==> src/rtl/dp_types_pkg.sv <==
// Shared datapath types: hazard-controller state and the per-register enable/flush bundle.
package dp_types_pkg;

    typedef enum logic [1:0] {
        RUN   = 2'd0,
        DWAIT = 2'd1,
        DDONE = 2'd2,
        HALT  = 2'd3
    } hzd_state_t;

    typedef struct packed {
        logic en;
        logic flush;
    } reg_ctrl_t;

    typedef struct packed {
        logic      pc_en;
        reg_ctrl_t if_id;
        reg_ctrl_t id_ex;
        reg_ctrl_t ex_mem;
        reg_ctrl_t mem_wb;
    } pipe_ctrl_t;

endpackage

==> src/rtl/pipeline_reg_if.sv <==
// Enable/flush bundle between the hazard controller and the four pipeline registers.
interface pipeline_reg_if;
    import dp_types_pkg::*;

    pipe_ctrl_t ctrl;

    modport hazard (output ctrl);
    modport regs   (input  ctrl);

endinterface

==> src/rtl/load_use_detect.sv <==
// Flags an ID-stage read of a register still being loaded by the EX-stage instruction.
module load_use_detect #(
    parameter int unsigned REG_AW = 5
) (
    input  logic              ex_memread_i,
    input  logic [REG_AW-1:0] ex_rd_i,
    input  logic [REG_AW-1:0] id_rs_i,
    input  logic [REG_AW-1:0] id_rt_i,
    output logic              lu_o
);

    // Register 0 is hardwired, so a load into it never creates a dependency.
    assign lu_o = ex_memread_i && (ex_rd_i != '0) &&
                  ((ex_rd_i == id_rs_i) || (ex_rd_i == id_rt_i));

endmodule

==> src/rtl/pipeline_hazard_ctrl.sv <==
// Central stall/flush controller: memory-wait FSM, load-use bubbles, MEM-stage redirects, halt.
module pipeline_hazard_ctrl
    import dp_types_pkg::*;
#(
    parameter int unsigned REG_AW      = 5,
    parameter int unsigned STALL_CNT_W = 32
) (
    input  logic                   CLK,
    input  logic                   RST,
    input  logic                   ihit,
    input  logic                   dhit,
    input  logic                   mem_dren,
    input  logic                   mem_dwen,
    input  logic                   mem_pcsrc,
    input  logic                   ex_memread,
    input  logic [REG_AW-1:0]      ex_rd,
    input  logic [REG_AW-1:0]      id_rs,
    input  logic [REG_AW-1:0]      id_rt,
    input  logic                   wb_halt,
    output logic                   pc_en,
    output logic                   if_id_en,
    output logic                   id_ex_en,
    output logic                   ex_mem_en,
    output logic                   mem_wb_en,
    output logic                   if_id_flush,
    output logic                   id_ex_flush,
    output logic                   ex_mem_flush,
    output logic                   mem_wb_flush,
    output logic                   dmem_mask,
    output logic                   halt,
    output logic [STALL_CNT_W-1:0] stall_cnt
);

    hzd_state_t             state_q;
    logic                   halt_q;
    logic [STALL_CNT_W-1:0] cnt_q;
    logic                   dreq;
    logic                   adv;
    logic                   lu;
    logic                   stall_evt;
    pipe_ctrl_t             ctrl;

    pipeline_reg_if u_pipe_if ();

    load_use_detect #(
        .REG_AW (REG_AW)
    ) u_load_use_detect (
        .ex_memread_i (ex_memread),
        .ex_rd_i      (ex_rd),
        .id_rs_i      (id_rs),
        .id_rt_i      (id_rt),
        .lu_o         (lu)
    );

    assign dreq = mem_dren | mem_dwen;

    // Advance is forced low under reset so every enable/flush reads 0 while RST is held.
    always_comb begin
        adv = 1'b0;
        unique case (state_q)
            RUN, DWAIT: adv = ihit & (~dreq | dhit);
            DDONE:      adv = ihit;
            default:    adv = 1'b0;
        endcase
        if (RST) adv = 1'b0;
    end

    always_comb begin
        ctrl = '0;
        if (adv) begin
            ctrl.pc_en     = 1'b1;
            ctrl.if_id.en  = 1'b1;
            ctrl.id_ex.en  = 1'b1;
            ctrl.ex_mem.en = 1'b1;
            ctrl.mem_wb.en = 1'b1;
            if (mem_pcsrc) begin
                ctrl.if_id.flush  = 1'b1;
                ctrl.id_ex.flush  = 1'b1;
                ctrl.ex_mem.flush = 1'b1;
            end else if (lu) begin
                ctrl.pc_en       = 1'b0;
                ctrl.if_id.en    = 1'b0;
                ctrl.id_ex.flush = 1'b1;
            end
        end
    end

    assign stall_evt = (state_q != HALT) && (!adv || (lu && !mem_pcsrc));

    always_ff @(posedge CLK) begin
        if (RST) begin
            state_q <= RUN;
            halt_q  <= 1'b0;
            cnt_q   <= '0;
        end else begin
            unique case (state_q)
                RUN: begin
                    if (wb_halt && adv) begin
                        state_q <= HALT;
                        halt_q  <= 1'b1;
                    end else if (dreq && !dhit) begin
                        state_q <= DWAIT;
                    end else if (dreq && dhit && !ihit) begin
                        state_q <= DDONE;
                    end
                end
                DWAIT: begin
                    if (dhit && ihit)       state_q <= RUN;
                    else if (dhit && !ihit) state_q <= DDONE;
                end
                DDONE: begin
                    if (ihit) state_q <= RUN;
                end
                default: state_q <= HALT;
            endcase
            if (stall_evt && (cnt_q != '1)) cnt_q <= cnt_q + STALL_CNT_W'(1);
        end
    end

    assign u_pipe_if.ctrl = ctrl;

    assign pc_en        = u_pipe_if.ctrl.pc_en;
    assign if_id_en     = u_pipe_if.ctrl.if_id.en;
    assign id_ex_en     = u_pipe_if.ctrl.id_ex.en;
    assign ex_mem_en    = u_pipe_if.ctrl.ex_mem.en;
    assign mem_wb_en    = u_pipe_if.ctrl.mem_wb.en;
    assign if_id_flush  = u_pipe_if.ctrl.if_id.flush;
    assign id_ex_flush  = u_pipe_if.ctrl.id_ex.flush;
    assign ex_mem_flush = u_pipe_if.ctrl.ex_mem.flush;
    assign mem_wb_flush = u_pipe_if.ctrl.mem_wb.flush;

    assign dmem_mask = !RST && (state_q == DDONE);
    assign halt      = !RST && halt_q;
    assign stall_cnt = RST ? '0 : cnt_q;

endmodule

==> config.mk <==
export PLATFORM = ihp-sg13g2
export DESIGN_NAME = pipeline_hazard_ctrl
export DESIGN_NICKNAME = d
export VERILOG_FILES = /design/src/rtl/dp_types_pkg.sv /design/src/rtl/pipeline_reg_if.sv /design/src/rtl/load_use_detect.sv /design/src/rtl/pipeline_hazard_ctrl.sv
export SDC_FILE = /design/constraint.sdc
export NUM_CORES = 1
export LEC_CHECK = 0
export BUFFER_PORTS_ARGS = -buffer_cell sg13g2_buf_2
export CAP_MARGIN = 20
export CORE_MARGIN = 24
export CORE_UTILIZATION = 40
export CTS_BUF_LIST = sg13g2_buf_16
export DETAILED_ROUTE_END_ITERATION = 6
export SLEW_MARGIN = 20
export SYNTH_ARGS = -nofsm -noshare
export SYNTH_HDL_FRONTEND = slang
export SYNTH_SLANG_ARGS = --single-unit
==> constraint.sdc <==
create_clock -name CLK -period 1.8 [get_ports CLK]
set_input_delay 0.27 -clock CLK [delete_from_list [all_inputs] [get_ports CLK]]
set_output_delay 0.27 -clock CLK [all_outputs]
set_load 0.005 [all_outputs]
### Word-level counts from Yosys, hierarchy flattened

Cells that the tools add are included.

| operators by class | value |
|---|---|
| equal/unequal tests | 9 |
| bitwise logic cells | 4 |
| muxes and demuxes | 16 |
| add/subtract/negate cells | 1 |
| reductions and logical operators | 25 |

Operators with widths:

| kind | number |
|---|---|
| $add 32x1->32 const B | 1 |
| $mux 32 | 1 |
| $ne 32x32->1 const B | 1 |
| $mux 2 | 8 |
| $logic_and 1x1->1 | 13 |
| $eq 5x5->1 | 2 |
| $mux 8 | 1 |
| $pmux 2 s3 | 1 |
| $logic_not 1->1 | 5 |
| $reduce_bool 5->1 | 1 |
| $mux 1 | 4 |
| $ne 2x2->1 const B | 2 |
| $ne 4x4->1 const B | 1 |
| $ne 3x3->1 const B | 1 |
| $reduce_and 3->1 | 1 |
| $eq 2x1->1 const B | 1 |
| $eq 2x2->1 const B | 1 |
| $logic_not 2->1 | 1 |
| $logic_or 1x1->1 | 2 |
| $or 1x1->1 | 2 |
| $pmux 1 s2 | 1 |
| $reduce_and 2->1 | 1 |
| $reduce_or 2->1 | 1 |
| $and 1x1->1 | 1 |
| $not 1->1 | 1 |

| storage, ports and cells | value |
|---|---|
| output and inout bits | 43 |
| logic and storage cells | 58 |
| bits of input ports | 24 |
| flip-flop bits (word level) | 35 |

### Logic depth before layout (Yosys ltp)

| depth | value |
|---|---|
| depth after elaboration | 10 |
| depth in mapped cells | 9 |
| gate-level depth less buffers | 6 |

### Hierarchy

Synthesis repeated with hierarchy kept, for this count alone.

| second synthesis, totals | value |
|---|---|
| cells, all modules | 282 |
| area, all modules | 4354.5 µm² |

By module, submodules not included:

| module | instances | area an instance (µm²) | cells an instance | sequential area each (µm²) |
|---|---|---|---|---|
| pipeline_hazard_ctrl | 1 | 4125.9 | 265 | 1714.6 |
| load_use_detect | 1 | 228.6 | 17 | 0.0 |

### Least setup slack after synthesis

OpenSTA, ideal clock, no wires.

| timing | value |
|---|---|
| path type | reg2reg |
| from | register cnt_q[1] |
| to | register cnt_q[26] |
| setup time | 0.122 ns |
| cell stages (with the launch flop) | 7 |
| data arrival time | 1.203 ns |
| clock period less this slack | 1.325 ns |
| data required time | 1.678 ns |
| setup slack | 0.475 ns |
| cell sequence | dfrbpq_1 and4_2 nand4_1 nor4_2 nand4_1 nor2b_1 mux2_1 |

| between the ends | value |
|---|---|
| longest elaborated chain between the ends | 2 |
| elaborated cells on any way between the ends | 3 |
| those cells by class | add/sub (1); eq/ne (1); reduce/logical (1) |

RTL lines:

| item | RTL line | text |
|---|---|---|
| start: declaration | pipeline_hazard_ctrl.sv:36 | `logic [STALL_CNT_W-1:0] cnt_q;` |
| start signal: assignment | pipeline_hazard_ctrl.sv:116 | `if (stall_evt && (cnt_q != '1)) cnt_q <= cnt_q + STALL_CNT_W'(1);` |
| parallel branches: the longest is 2 deep, another holds $add 32x1->32 | n/a |  |

Several ways; the timed one is not identified.
A chain may end at the register's enable or synchronous reset.

### Final worst setup path

| timing | value |
|---|---|
| from | register cnt_q[1] |
| to | register cnt_q[30] |

The elaborated chain is that of the path after synthesis.

==> results_dict.tcl <==
set metrics [dict create \
    status "completed" \
    slowest_delay_ps 230 \
    combPwrFrac 0.060 \
    syn_to_final_growth_pct 29.4 \
    yosys_most_used_dff "dfrbpq_1" \
    port_buffers 65 \
    cts_buffer_depth 2 \
    cts_sinks 35 \
    grt_start_max_net_pins 9 \
    pin_count 67 \
    crit_fanout 8 \
    clk_pin_slew_worst_paths_ps 20 \
    routed_wl_um 8750 \
    diodes 0 \
    hold_path.class "in -> reg" \
    final.min_clock_period_ps 1570 \
    core_area_um2 10100 \
    endpoint_kind "flip-flop" \
    antenna_found_initial 0 \
    r2r_cells 7 \
    fin_crit_sh 0.874 \
    die_y_um 151 \
    dpl.hpwl_um 7280 \
    routabilityCongestion 0.547 \
    pwr-share-seq 0.485 \
    hold_path_end "state_q[0]" \
    path_common_cell "nand3_1" \
    hold_violations 0 \
    crit_slowest_cell "and4_2" \
    postRouteAntennaNets 0 \
    netlist_area_um2 4250 \
    first_global_vias 2287 \
    drc_errors 0 \
    postLayoutCoreUtil 0.545 \
    r2r_end "cnt_q[30]" \
    grt_use_total 0.0536 \
    cts-resized-gates 0 \
    grt.overflow.total 0 \
    dr.pass1.iters 5 \
    vias 2082 \
    cap_violations 0 \
    root_buffer "buf_16" \
    fin_nets 413 \
    insertion_delay_ps 160 \
    drive_above_1_share 0.202 \
    crit_type "reg -> reg" \
    routed_via_density 5.31 \
    p_int_mw 1.87 \
    slew_violations 0 \
    htreeDepth 3 \
    synth-seq-cells 35 \
    clockPowerShare 0.455 \
    synth_cell_type_count 31 \
    power_density_nw_per_um2 405 \
    tns_ps 0 \
    skew_ps 1.46 \
    worst_ep_arrival_time_ps 1600 \
    synth_cells 277 \
    wl_per_cell_um 22.3 \
    cts_setup_buffers 0 \
    synth.avg_cell_area_um2 15.3 \
    path_cells "and4_2 > and4_1 > buf_1 > nand3_1 > nor4_2 > nand3_1 > a21oi_1" \
    cts_buffers 9 \
    r2r_start "cnt_q[1]" \
    max_freq_mhz 636 \
    grt_pass1_wl_um 13800 \
    cts_hold_buf 0 \
    setup_viol 0 \
    die_width_um 151 \
    cp.required_ps 1830 \
    p_switching_mw 0.361 \
    rsz0062_at_grt "no" \
    ir_drop_v 0.00276 \
    whs_path_depth 2 \
    seq_area_frac_synth 0.403 \
    max-slew-margin-rel 0.904 \
    drv_fanout 0 \
    start_util 0.421 \
    dieArea_um2 22800 \
    tritoncts "done" \
    yosysWarnings 1 \
    start_kind "flip-flop" \
    rows 26 \
    tightest_slew_ps 241 \
    sw_frac_of_total 0.162 \
    nWellTaps 0 \
    hold_path_startpoint "dhit" \
    r2r_slack_ps 230 \
    drt-initial-drc-count 83 \
    power_leakage_nw 311 \
]
worst max-delay path: cells and delay by family (launching register included):
kind                   cells  cell delay [ps]
AND/OR/NAND/NOR            5              960
flip-flops                 1              220
buffers and inverters      1              180
AO/OA/AOI/OAI              1               80
state kept, by name (all words and copies together), names as in the netlist:
| register | flops |
|---|---|
| halt_q | 1 |
| cnt_q | 32 |
| state_q | 2 |
cell type report:
cell class	instances	area, µm²
clock buffer	9	408
clock inverter	5	27.2
fill	604	4590
inverter	8	43.5
multi-input combinational	211	2290
sequential	35	1710
tie	36	261
timing repair buffer	88	758
placed cells by master, fill, tap and decap left out:
| cell | instances |
|---|---|
| nand2b_1 | 3 |
| a22oi_1 | 2 |
| xor2_1 | 10 |
| a21o_1 | 2 |
| mux2_1 | 27 |
| nor2_1 | 40 |
| o21ai_1 | 7 |
| nand2_1 | 9 |
| buf_2 | 66 |
| inv_1 | 13 |
| or3_1 | 2 |
| tielo | 1 |
| nand3_1 | 11 |
| or4_1 | 1 |
| a21oi_1 | 7 |
| or2_1 | 2 |
| buf_16 | 9 |
| nor3_1 | 9 |
| and4_1 | 6 |
| and4_2 | 1 |
| a221oi_1 | 2 |
| and2_1 | 7 |
| nor2b_1 | 35 |
| dfrbpq_1 | 35 |
| nor4_1 | 1 |
| tiehi | 35 |
| buf_1 | 22 |
| and3_1 | 4 |
| nor4_2 | 3 |
| nand4_1 | 20 |
worst max-delay path by stage:
stage	slack (ps)	start	end
global route	80	cnt_q[1]	cnt_q[30]
floorplan	480	cnt_q[1]	cnt_q[26]
CTS	230	cnt_q[1]	cnt_q[26]
detailed placement	180	ex_rd[3]	cnt_q[23]
finish	230	cnt_q[1]	cnt_q[30]
global placement	240	ex_rd[3]	cnt_q[27]
cell usage after synthesis (all sizes together), types with 3 or more instances:
| master | instances | area [µm²] |
|---|---|---|
| nand3 | 11 | 99.8 |
| o21ai | 7 | 63.5 |
| inv | 8 | 43.5 |
| buf | 21 | 189 |
| mux2 | 27 | 490 |
| nand4 | 20 | 218 |
| nor2 | 40 | 290 |
| and4 | 7 | 103 |
| xor2 | 10 | 145 |
| and3 | 4 | 50.8 |
| and2 | 7 | 63.5 |
| nand2 | 9 | 65.3 |
| nor2b | 35 | 318 |
| dfrbpq | 35 | 1710 |
| nor3 | 9 | 81.6 |
| a21oi | 7 | 63.5 |
| nand2b | 3 | 27.2 |
| nor4 | 4 | 76.2 |
metrics by stage:
| step | setup WS, ps | cell area, µm² | std cells | hold slack [ps] | total power [mW] |
|---|---|---|---|---|---|
| floorplan | 475 | 4500 | 311 | 281 | 1.17 |
| global placement | 235 | 5070 | 378 | 312 | 1.22 |
| detailed placement | 181 | 5070 | 378 | 307 | 1.22 |
| CTS | 227 | 5500 | 392 | 289 | 2.24 |
| global route | 82.0 | 5500 | 392 | 306 | 2.29 |
| finish | 227 | 5500 | 392 | 299 | 2.23 |
routing by layer:
metal   GRT usage  up-vias  wire, µm
Metal1          -     1175         -
Metal2      0.127      893      4710
Metal5          0        -         0
Metal4          0        0        51
Metal3     0.0916       14      3990
power groups by stage:
stage	logic (mW)	registers (mW)	clock network, mW
after floorplan	0.0852	1.09	0
after global placement	0.133	1.09	0
after detailed placement	0.135	1.09	0
after CTS	0.135	1.08	1.03
after global routing	0.153	1.08	1.06
final	0.135	1.08	1.01
cells by family (layout without fill, tap and decap cells):
group,count (synthesis),in the layout,share of synthesized area
multiplexers,27,27,0.115
buffers and inverters,29,110,0.0546
other,2,36,0.00341
AND/OR/NAND/NOR,154,154,0.341
AO/OA/AOI/OAI,20,20,0.0478
XOR/XNOR,10,10,0.0341
flip-flops,35,35,0.403
No activity file was read; power rests on OpenSTA's default activity.
